### config.mk
export PLATFORM = asap7
export DESIGN_NAME = pipeline_hazard_ctrl
export DESIGN_NICKNAME = d
export VERILOG_FILES = /design/src/rtl/pipeline_hazard_ctrl.sv
export SDC_FILE = /design/constraint.sdc
export NUM_CORES = 1
export LEC_CHECK = 0
export BUFFER_PORTS_ARGS = -buffer_cell BUFx2_ASAP7_75t_R
export CAP_MARGIN = 20
export CORE_ASPECT_RATIO = 1.75
export CORE_MARGIN = 1.5
export CORE_UTILIZATION = 50
export CORNER = TC
export CTS_BUF_LIST = BUFx8_ASAP7_75t_R
export CTS_CLUSTER_DIAMETER = 8
export DETAILED_ROUTE_END_ITERATION = 16
export PLACE_DENSITY = 0.79
export RECOVER_POWER = 100
export SYNTH_ARGS = -nofsm -noshare
export SYNTH_HDL_FRONTEND = slang
export SYNTH_SLANG_ARGS = --single-unit
### constraint.sdc
# times in ps, capacitances in fF
create_clock -name clk_i -period 810 [get_ports clk_i]
set_clock_uncertainty 20 [all_clocks]
set_input_delay 81 -clock clk_i [delete_from_list [all_inputs] [get_ports clk_i]]
set_output_delay 81 -clock clk_i [all_outputs]
set_load 1 [all_outputs]
### src/rtl/pipeline_hazard_ctrl.sv
// pipeline_hazard_ctrl: forwarding, load-use/branch hazards, memory-wait freeze with timeout, perf counters
module pipeline_hazard_ctrl #(
  parameter int MEM_TIMEOUT = 16,
  parameter int CNT_W       = 16
) (
  input  logic             clk_i,
  input  logic             reset_n_i,
  input  logic [4:0]       id_rs1_addr_i,
  input  logic [4:0]       id_rs2_addr_i,
  input  logic             id_use_rs1_i,
  input  logic             id_use_rs2_i,
  input  logic [4:0]       idex_rs1_addr_i,
  input  logic [4:0]       idex_rs2_addr_i,
  input  logic [4:0]       idex_rd_addr_i,
  input  logic             idex_mem_read_i,
  input  logic             idex_valid_i,
  input  logic [4:0]       exmem_rd_addr_i,
  input  logic             exmem_reg_write_i,
  input  logic             exmem_valid_i,
  input  logic [4:0]       memwb_rd_addr_i,
  input  logic             memwb_reg_write_i,
  input  logic             memwb_valid_i,
  input  logic             branch_taken_i,
  input  logic             dmem_req_i,
  input  logic             dmem_ready_i,
  output logic             pc_stall_o,
  output logic             ifid_stall_o,
  output logic             ifid_flush_o,
  output logic             idex_flush_o,
  output logic             pipe_freeze_o,
  output logic [1:0]       forward_a_o,
  output logic [1:0]       forward_b_o,
  output logic             mem_timeout_o,
  output logic [CNT_W-1:0] stall_count_o,
  output logic [CNT_W-1:0] flush_count_o
);
  localparam int WCW = $clog2(MEM_TIMEOUT + 1);
  typedef enum logic {S_RUN, S_WAIT} state_t;
  state_t           state_q, state_d;
  logic [WCW-1:0]   wait_cnt_q, wait_cnt_d;
  logic             mem_timeout_q, mem_timeout_d;
  logic [CNT_W-1:0] stall_count_q, stall_count_d;
  logic [CNT_W-1:0] flush_count_q, flush_count_d;
  logic             ex_a, ex_b, wb_a, wb_b;
  logic             load_use, start_wait, freeze, flush_ev;

  // EX operand selects: youngest producer (EX/MEM) wins, x0 never forwarded
  always_comb begin
    ex_a = exmem_valid_i & exmem_reg_write_i & (exmem_rd_addr_i != 5'd0) & (exmem_rd_addr_i == idex_rs1_addr_i);
    ex_b = exmem_valid_i & exmem_reg_write_i & (exmem_rd_addr_i != 5'd0) & (exmem_rd_addr_i == idex_rs2_addr_i);
    wb_a = memwb_valid_i & memwb_reg_write_i & (memwb_rd_addr_i != 5'd0) & (memwb_rd_addr_i == idex_rs1_addr_i);
    wb_b = memwb_valid_i & memwb_reg_write_i & (memwb_rd_addr_i != 5'd0) & (memwb_rd_addr_i == idex_rs2_addr_i);
    forward_a_o = !reset_n_i ? 2'b00 : ex_a ? 2'b10 : wb_a ? 2'b01 : 2'b00;
    forward_b_o = !reset_n_i ? 2'b00 : ex_b ? 2'b10 : wb_b ? 2'b01 : 2'b00;
  end

  // Stall/flush/freeze: freeze beats flushes, flushes beat load-use; the timeout cycle flushes instead of re-waiting
  always_comb begin
    load_use   = idex_valid_i & idex_mem_read_i & (idex_rd_addr_i != 5'd0) &
                 ((id_use_rs1_i & (id_rs1_addr_i == idex_rd_addr_i)) |
                  (id_use_rs2_i & (id_rs2_addr_i == idex_rd_addr_i)));
    start_wait = (state_q == S_RUN) & dmem_req_i & ~dmem_ready_i & ~mem_timeout_q;
    freeze     = start_wait | ((state_q == S_WAIT) & ~dmem_ready_i);
    flush_ev   = branch_taken_i | mem_timeout_q;
    pipe_freeze_o = reset_n_i & freeze;
    pc_stall_o    = reset_n_i & (freeze | (~flush_ev & load_use));
    ifid_stall_o  = reset_n_i & (freeze | (~flush_ev & load_use));
    ifid_flush_o  = reset_n_i & ~freeze & flush_ev;
    idex_flush_o  = reset_n_i & ~freeze & (flush_ev | load_use);
    mem_timeout_o = reset_n_i & mem_timeout_q;
  end

  // Memory-wait FSM: count not-ready cycles, abandon the access after MEM_TIMEOUT of them
  always_comb begin
    state_d       = state_q;
    wait_cnt_d    = wait_cnt_q;
    mem_timeout_d = 1'b0;
    if (state_q == S_RUN) begin
      if (start_wait) begin
        state_d    = S_WAIT;
        wait_cnt_d = WCW'(1);
      end
    end else if (dmem_ready_i) begin
      state_d    = S_RUN;
      wait_cnt_d = '0;
    end else if (wait_cnt_q == WCW'(MEM_TIMEOUT)) begin
      state_d       = S_RUN;
      wait_cnt_d    = '0;
      mem_timeout_d = 1'b1;
    end else begin
      wait_cnt_d = wait_cnt_q + WCW'(1);
    end
  end

  // Wrapping performance counters
  always_comb begin
    stall_count_d = stall_count_q + CNT_W'(pc_stall_o);
    flush_count_d = flush_count_q + CNT_W'((branch_taken_i & ~freeze) | mem_timeout_q);
  end

  // State and counter registers with synchronous active-low reset
  always_ff @(posedge clk_i) begin
    if (!reset_n_i) begin
      state_q       <= S_RUN;
      wait_cnt_q    <= '0;
      mem_timeout_q <= 1'b0;
      stall_count_q <= '0;
      flush_count_q <= '0;
    end else begin
      state_q       <= state_d;
      wait_cnt_q    <= wait_cnt_d;
      mem_timeout_q <= mem_timeout_d;
      stall_count_q <= stall_count_d;
      flush_count_q <= flush_count_d;
    end
  end

  assign stall_count_o = stall_count_q;
  assign flush_count_o = flush_count_q;
endmodule

==> results of run 1 <==
## power by group through the flow
stage	Sequential, mW	Clock [mW]	Combinational [mW]
after global routing	0.0589	0.0446	0.0209
final	0.0590	0.0423	0.0201
after floorplan	0.0608	0	0.0130
after CTS	0.0590	0.0427	0.0201
after global placement	0.0609	0	0.0199
after detailed placement	0.0609	0	0.0201
## routing by layer
| layer | track usage, % | routed length, µm | vias up |
|---|---|---|---|
| M7 | 0 | 0 | - |
| M6 | 0 | 0 | 0 |
| M5 | 3.90 | 55 | 0 |
| M4 | 3.94 | 82 | 49 |
| M3 | 16.8 | 423 | 151 |
| M2 | 11.1 | 228 | 1428 |
| M1 | - | - | 1149 |
## area by class of cell
type,instances,area [µm²]
tap,80,2.33
multi-input combinational,190,21.6
fill,373,24.0
clock buffer,5,0.875
sequential,39,11.4
timing repair buffer,90,6.56
clock inverter,3,0.190
inverter,41,1.81
## final timing paths
kind / from / to
max: reset_n_i / forward_b_o[0]
min: stall_count_o[2] / stall_count_o[2]
max reg2reg: mem_timeout_q / stall_count_o[14]
min reg2reg: stall_count_o[2] / stall_count_o[2]
## Yosys cell counts
cell type	n	area (µm²)
AO31x2	4	0.933
AO32x1	2	0.233
NAND2x1	9	0.787
BUFx2	9	0.656
INVx2	2	0.117
NOR2x1	3	0.262
AOI211x1	1	0.175
XNOR2x2	36	5.77
OR2x2	4	0.350
OAI21x1	13	1.52
AND4x2	1	0.117
AOI21x1	5	0.583
OR4x1	11	1.12
OR3x1	13	1.14
OR5x1	8	0.933
AND3x2	2	0.204
DFFHQNx1	39	11.4
OA21x2	7	0.714
AND5x1	2	0.233
AND4x1	12	1.22
BUFx3	2	0.175
AND3x1	18	1.57
NOR3x1	1	0.160
AND2x2	14	1.22
AO21x1	14	1.22
INVx1	39	1.71
OA211x2	10	1.17
## cell families after synthesis
group / after synthesis
buf+inv: 52
flops: 39
xor+xnor: 36
compound gates: 56
simple gates: 98
## critical path: cells and delay by family
| family | cells | cell delay, ps |
|---|---|---|
| simple gates | 3 | 122 |
| buf+inv | 2 | 82 |
## registers in the layout (all words and copies together), names as in the netlist
register / count
wait_cnt_q: 5
mem_timeout_q: 1
flush_count_o: 16
state_q: 1
stall_count_o: 16
## through the flow
step	std cells	worst slack, ps	total power, mW	util (%)	hold slack [ps]
final	448	419	0.121	65.1	40.1
after global routing	448	412	0.124	65.1	42.1
after CTS	448	417	0.122	65.2	40.2
after detailed placement	440	408	0.0810	63.7	39.0
after global placement	439	393	0.0808	63.5	38.9
after floorplan	281	468	0.0738	-	36.9
## layout by cell type (no fill, tap or decap), types with 11 or more instances in the layout
cell type | netlist | final
AND3x1 | 18 | 18
AND4x1 | 12 | 13
OR3x1 | 13 | 13
BUFx2 | 9 | 90
XNOR2x2 | 36 | 36
DFFHQNx1 | 39 | 39
OR4x1 | 11 | 11
AO21x1 | 14 | 14
AND2x2 | 14 | 14
OAI21x1 | 13 | 13
INVx1 | 39 | 41
==> flow_results.xml, run 1 <==
<?xml version="1.0" encoding="UTF-8"?>
<metrics>
  <group name="power_and_ir_drop">
    <metric name="vdd_drop_max" unit="mV">0.986</metric>
    <metric name="switching_share" unit="%">23.9</metric>
    <metric name="power.density" unit="nW/µm²">2710</metric>
    <metric name="power_frac_clock" unit="%">34.8</metric>
    <metric name="power.sequential.fraction" unit="%">48.6</metric>
    <metric name="leakage_power_summed_over_all_cells" unit="nW">40.4</metric>
    <metric name="power_report.internal_total" unit="mW">0.0923</metric>
    <metric name="power.combinational.fraction" unit="%">16.6</metric>
    <metric name="power.net_switching" unit="mW">0.0290</metric>
  </group>
  <group name="global_routing">
    <metric name="grt_max_degree" unit="">43</metric>
    <metric name="globalRouteTotalUtil" unit="%">7.36</metric>
    <metric name="number_of_global_route_vias_before_repair" unit="">2822</metric>
    <metric name="overflow" unit="">0</metric>
    <metric name="grt_pass1_wl" unit="mm">1.25</metric>
  </group>
  <group name="drt">
    <metric name="detailedRoute.firstIterationViolations" unit="">76</metric>
    <metric name="route.antenna.remaining_nets" unit="">0</metric>
    <metric name="wl_per_cell" unit="µm">1.76</metric>
    <metric name="finalWirelength" unit="µm">789</metric>
    <metric name="routed-via-count" unit="">2777</metric>
    <metric name="vias_per_cell" unit="">6.20</metric>
    <metric name="route.detailed.drc" unit="">0</metric>
    <metric name="drtPass1Iterations" unit="">4</metric>
  </group>
  <group name="clock_tree">
    <metric name="cts_made_buffers" unit="">5</metric>
    <metric name="cts_htree_levels" unit="">2</metric>
    <metric name="cts_hold_buffers" unit="">0</metric>
    <metric name="clk-insertion-delay-late" unit="ps">48</metric>
    <metric name="clock-root-buffer" unit="">BUFx8</metric>
    <metric name="cts_tree" unit="">done</metric>
    <metric name="clk_transition_reported_paths" unit="ps">15</metric>
    <metric name="cts-root-to-sink-buffers" unit="">2</metric>
    <metric name="ctsResizeCount" unit="">0</metric>
    <metric name="post_cts_repair_setup_buffers" unit="">0</metric>
    <metric name="number_of_clock_sinks" unit="">39</metric>
  </group>
  <group name="timing">
    <metric name="setup-violations-final" unit="">0</metric>
    <metric name="finalSetupTns" unit="ps">0</metric>
    <metric name="setup_repair_after_global_routing_missed_its_margin" unit="">false</metric>
    <metric name="transition_time_of_the_tightest_slew_check_pin" unit="ps">147</metric>
    <metric name="timing.final.crit_period" unit="ps">391</metric>
    <metric name="timing.fmax" unit="MHz">2560</metric>
    <metric name="maxSlewHeadroom" unit="%">54.2</metric>
    <metric name="finalHoldViolations" unit="">0</metric>
    <metric name="final_min_period_over_clock_period" unit="%">48.3</metric>
    <metric name="finalMaxSlewViolations" unit="">0</metric>
  </group>
  <group name="synthesis">
    <metric name="netlist_instances" unit="">281</metric>
    <metric name="synth_comb_area_leader" unit="">simple AND/OR/NAND/NOR gates</metric>
    <metric name="synth.yosys.warnings" unit="">1</metric>
    <metric name="synthSimpleGateAreaFrac" unit="%">26.2</metric>
    <metric name="synth_fp_nets" unit="">329</metric>
    <metric name="ys_seq_area_share" unit="%">31.9</metric>
    <metric name="post_synth_instance_area" unit="µm²">35.7</metric>
    <metric name="yosys_register_bits" unit="">39</metric>
    <metric name="synthAdderAreaFrac" unit="%">0</metric>
    <metric name="synth.avg_cell_area" unit="µm²">0.127</metric>
    <metric name="synth.lib_cells_used.distinct" unit="">27</metric>
    <metric name="compound_cell_area_share_of_the_yosys_netlist" unit="%">18.3</metric>
    <metric name="synth_xor_area_share" unit="%">16.2</metric>
  </group>
  <group name="die">
    <metric name="floorplan.die.width" unit="µm">9.39</metric>
    <metric name="initial_core_util" unit="%">51.8</metric>
    <metric name="boundaryPins" unit="">90</metric>
    <metric name="std_cell_rows" unit="">40</metric>
    <metric name="die-area" unit="µm²">133</metric>
    <metric name="dieHeight" unit="µm">14.2</metric>
    <metric name="core_area" unit="µm²">68.8</metric>
  </group>
  <group name="setup_path">
    <metric name="cp-end-kind" unit="">output pin</metric>
    <metric name="timing.critical_path.from_type" unit="">input pin</metric>
    <metric name="timing.critical_path.mode_cell" unit="">AND4x1</metric>
    <metric name="cp_cell_sequence" unit="">BUFx2 -&gt; AND4x1 -&gt; AND4x1 -&gt; AND4x1 -&gt; BUFx2</metric>
    <metric name="critical_path_peak_fanout" unit="">42</metric>
    <metric name="slowest_stage" unit="">BUFx2</metric>
    <metric name="critPathArrivalTime" unit="ps">290</metric>
    <metric name="worst_r2r_setup_slack" unit="ps">481</metric>
    <metric name="crit_required" unit="ps">709</metric>
    <metric name="timing_worst_setup_path_type" unit="">input pin to output pin</metric>
    <metric name="crit_path_max_incr_delay" unit="ps">62</metric>
    <metric name="worst_r2r_path_depth" unit="">7</metric>
  </group>
  <group name="final_layout">
    <metric name="number_of_inserted_diodes" unit="">0</metric>
    <metric name="design.final.nets" unit="">415</metric>
    <metric name="final_cell_area" unit="µm²">44.8</metric>
    <metric name="final_layout_size_suffix_gt1_share" unit="%">47.6</metric>
    <metric name="synthToLayoutAreaGrowth" unit="%">25.5</metric>
  </group>
  <group name="outcome">
    <metric name="outcome" unit="">completed</metric>
  </group>
  <group name="placement">
    <metric name="place.port_buffers" unit="">89</metric>
    <metric name="place_area" unit="µm²">43.8</metric>
    <metric name="gp_congestion" unit="">0.602</metric>
    <metric name="detailedPlacementHpwl" unit="µm">674</metric>
  </group>
  <group name="min_path">
    <metric name="hold_depth" unit="">1</metric>
    <metric name="hp-class" unit="">flip-flop to flip-flop</metric>
  </group>
  <group name="run">
    <metric name="max_cap_violations" unit="">0</metric>
  </group>
</metrics>
Note: power is estimated with default switching activity, not from simulation.
==> inputs of run 2 (changes only) <==
Clock period 810 ps to 370 ps, I/O delays scaled along.
==> run 2 against run 1 <==
  * Sequential share of layout area fell by 0.13 points
  * Clock-buffer cell count did not move
  * First-iteration DRC count fell by 37%
  * Clock power rose by 120%
  * Via count rose by 2.2%
  * Largest power group unchanged
  * Global-route usage barely moved
  * Final area rose by 0.52%
  * Critical path type is now flip-flop to flip-flop
  * Worst hold slack got worse by 23 ps
  * Cell count rose by 0.67%
==> flow_results.xml, run 2 (synthesized netlist as in run 1, its figures left out) <==
<?xml version="1.0" encoding="UTF-8"?>
<metrics>
  <group name="global_routing">
    <metric name="number_of_global_route_vias_before_repair" unit="">2846</metric>
    <metric name="overflow" unit="">0</metric>
    <metric name="grt_max_degree" unit="">34</metric>
    <metric name="globalRouteTotalUtil" unit="%">7.40</metric>
    <metric name="grt_pass1_wl" unit="mm">1.26</metric>
  </group>
  <group name="clock_tree">
    <metric name="number_of_clock_sinks" unit="">39</metric>
    <metric name="clock-root-buffer" unit="">BUFx8</metric>
    <metric name="cts-root-to-sink-buffers" unit="">2</metric>
    <metric name="cts_tree" unit="">done</metric>
    <metric name="cts_made_buffers" unit="">5</metric>
    <metric name="cts_htree_levels" unit="">2</metric>
    <metric name="clk-insertion-delay-late" unit="ps">49</metric>
    <metric name="clk_transition_reported_paths" unit="ps">17</metric>
    <metric name="ctsResizeCount" unit="">0</metric>
  </group>
  <group name="timing">
    <metric name="timing.final.crit_period" unit="ps">322</metric>
    <metric name="finalHoldViolations" unit="">0</metric>
    <metric name="timing.fmax" unit="MHz">3110</metric>
    <metric name="maxSlewHeadroom" unit="%">65.3</metric>
    <metric name="setup-violations-final" unit="">0</metric>
    <metric name="worst_slack" unit="ps">48.0</metric>
    <metric name="finalSetupTns" unit="ps">0</metric>
    <metric name="final_min_period_over_clock_period" unit="%">87.0</metric>
    <metric name="finalMaxSlewViolations" unit="">0</metric>
    <metric name="transition_time_of_the_tightest_slew_check_pin" unit="ps">111</metric>
    <metric name="setup_repair_after_global_routing_missed_its_margin" unit="">false</metric>
  </group>
  <group name="setup_path">
    <metric name="timing.critical_path.from_type" unit="">flip-flop</metric>
    <metric name="cp-end-kind" unit="">flip-flop</metric>
    <metric name="crit_path_max_incr_delay" unit="ps">65</metric>
    <metric name="crit_required" unit="ps">386</metric>
    <metric name="critPathArrivalTime" unit="ps">338</metric>
    <metric name="slowest_stage" unit="">DFFHQNx1</metric>
    <metric name="timing_worst_setup_path_type" unit="">flip-flop to flip-flop</metric>
    <metric name="critical_path_peak_fanout" unit="">4</metric>
    <metric name="cpLargestDelayFamily" unit="">simple AND/OR/NAND/NOR gates</metric>
    <metric name="critical_path.n_buffers_inverters" unit="">1</metric>
    <metric name="cp_cell_sequence" unit="">OR5x1 -&gt; OR4x1 -&gt; INVx2 -&gt; AND4x1 -&gt; AO31x2 -&gt; AND3x2</metric>
  </group>
  <group name="die">
    <metric name="dieHeight" unit="µm">14.2</metric>
    <metric name="boundaryPins" unit="">90</metric>
    <metric name="initial_core_util" unit="%">51.8</metric>
    <metric name="floorplan.die.width" unit="µm">9.39</metric>
    <metric name="core_area" unit="µm²">68.8</metric>
    <metric name="die-area" unit="µm²">133</metric>
    <metric name="std_cell_rows" unit="">40</metric>
  </group>
  <group name="final_layout">
    <metric name="fillers" unit="">407</metric>
    <metric name="final_layout_size_suffix_gt1_share" unit="%">48.0</metric>
    <metric name="number_of_inserted_diodes" unit="">0</metric>
    <metric name="synthToLayoutAreaGrowth" unit="%">26.2</metric>
    <metric name="mostFrequentLayoutCell" unit="">BUFx2</metric>
    <metric name="multi_input_comb_area" unit="µm²">21.6</metric>
    <metric name="ff_latch_area" unit="µm²">11.4</metric>
    <metric name="design.final.nets" unit="">418</metric>
    <metric name="commonest_cells_after_routing_fill_and_taps_aside" unit="">BUFx2 (92), INVx1 (41), DFFHQNx1 (39)</metric>
  </group>
  <group name="drt">
    <metric name="routed-via-count" unit="">2838</metric>
    <metric name="wl_m4" unit="µm">78</metric>
    <metric name="route.detailed.drc" unit="">0</metric>
    <metric name="route.antenna.remaining_nets" unit="">0</metric>
    <metric name="finalWirelength" unit="µm">798</metric>
    <metric name="vias_per_cell" unit="">6.29</metric>
    <metric name="wl_per_cell" unit="µm">1.77</metric>
    <metric name="m2Wirelength" unit="µm">238</metric>
    <metric name="drtPass1Iterations" unit="">2</metric>
    <metric name="m3_length" unit="µm">431</metric>
    <metric name="detailedRoute.firstIterationViolations" unit="">48</metric>
  </group>
  <group name="placement">
    <metric name="detailedPlacementHpwl" unit="µm">671</metric>
    <metric name="place.port_buffers" unit="">89</metric>
    <metric name="pre_cts_slack" unit="ps">50.7</metric>
    <metric name="gp_congestion" unit="">0.608</metric>
  </group>
  <group name="power_and_ir_drop">
    <metric name="leakage_power_summed_over_all_cells" unit="nW">40.7</metric>
    <metric name="power.density" unit="nW/µm²">5900</metric>
    <metric name="vdd_drop_max" unit="mV">2.23</metric>
  </group>
  <group name="run">
    <metric name="max_cap_violations" unit="">0</metric>
  </group>
  <group name="outcome">
    <metric name="outcome" unit="">completed</metric>
  </group>
  <group name="min_path">
    <metric name="hp-class" unit="">input pin to flip-flop</metric>
  </group>
</metrics>
[run 2: layout make-up]
cell class | count | area share, %
Inverter | 41 | 4.02
Timing Repair Buffer | 93 | 15.1
Tap cell | 80 | 5.18
Sequential cell | 39 | 25.3
Clock buffer | 5 | 1.94
Multi-Input combinational cell | 190 | 48.1
Clock inverter | 3 | 0.421
[run 2: tightest hold or removal path: stages]
cell and delay (ps):
BUFx2 20, NOR2x1 18, AND4x1 23
[run 2: worst paths after layout]
path	from	endpoint	slack, ps	cells after the start
setup / recovery	flush_count_o[6]	flush_count_o[12]	48	6
hold / removal	dmem_ready_i	mem_timeout_q	17	3
setup reg to reg	flush_count_o[6]	flush_count_o[12]	48	6
hold reg to reg	stall_count_o[2]	stall_count_o[2]	40	1
[run 2: through the flow]
stage	power, mW	utilization [%]	std cells	instance area, µm²	hold WS, ps
final	0.266	65.4	451	45.0	17.2
after global routing	0.272	65.4	451	45.0	18.6
after CTS	0.267	65.5	451	45.1	15.6
after detailed placement	0.178	63.8	442	43.9	39.0
after global placement	0.177	63.8	442	43.9	39.4
after floorplan	0.162	-	281	35.7	36.8
[run 2: routing by layer]
metal	part of all wire [%]	global-route usage, %
M3	54	17.3
M4	9.8	3.87
M6	0	0
M5	6.3	3.65
M7	0	0
M2	30	11.1
[run 2: repair_timing]
action,CTS,global route
endpoints found under the setup margin,0,0
hold endpoints to repair,1,0
setup buffers,0,0
hold buffers,1,0
[run 2: power by group]
group / switching [mW] / internal [mW]
logic: 0.0174 / 0.0268
registers: 0.00211 / 0.127
clock network: 0.0437 / 0.0485
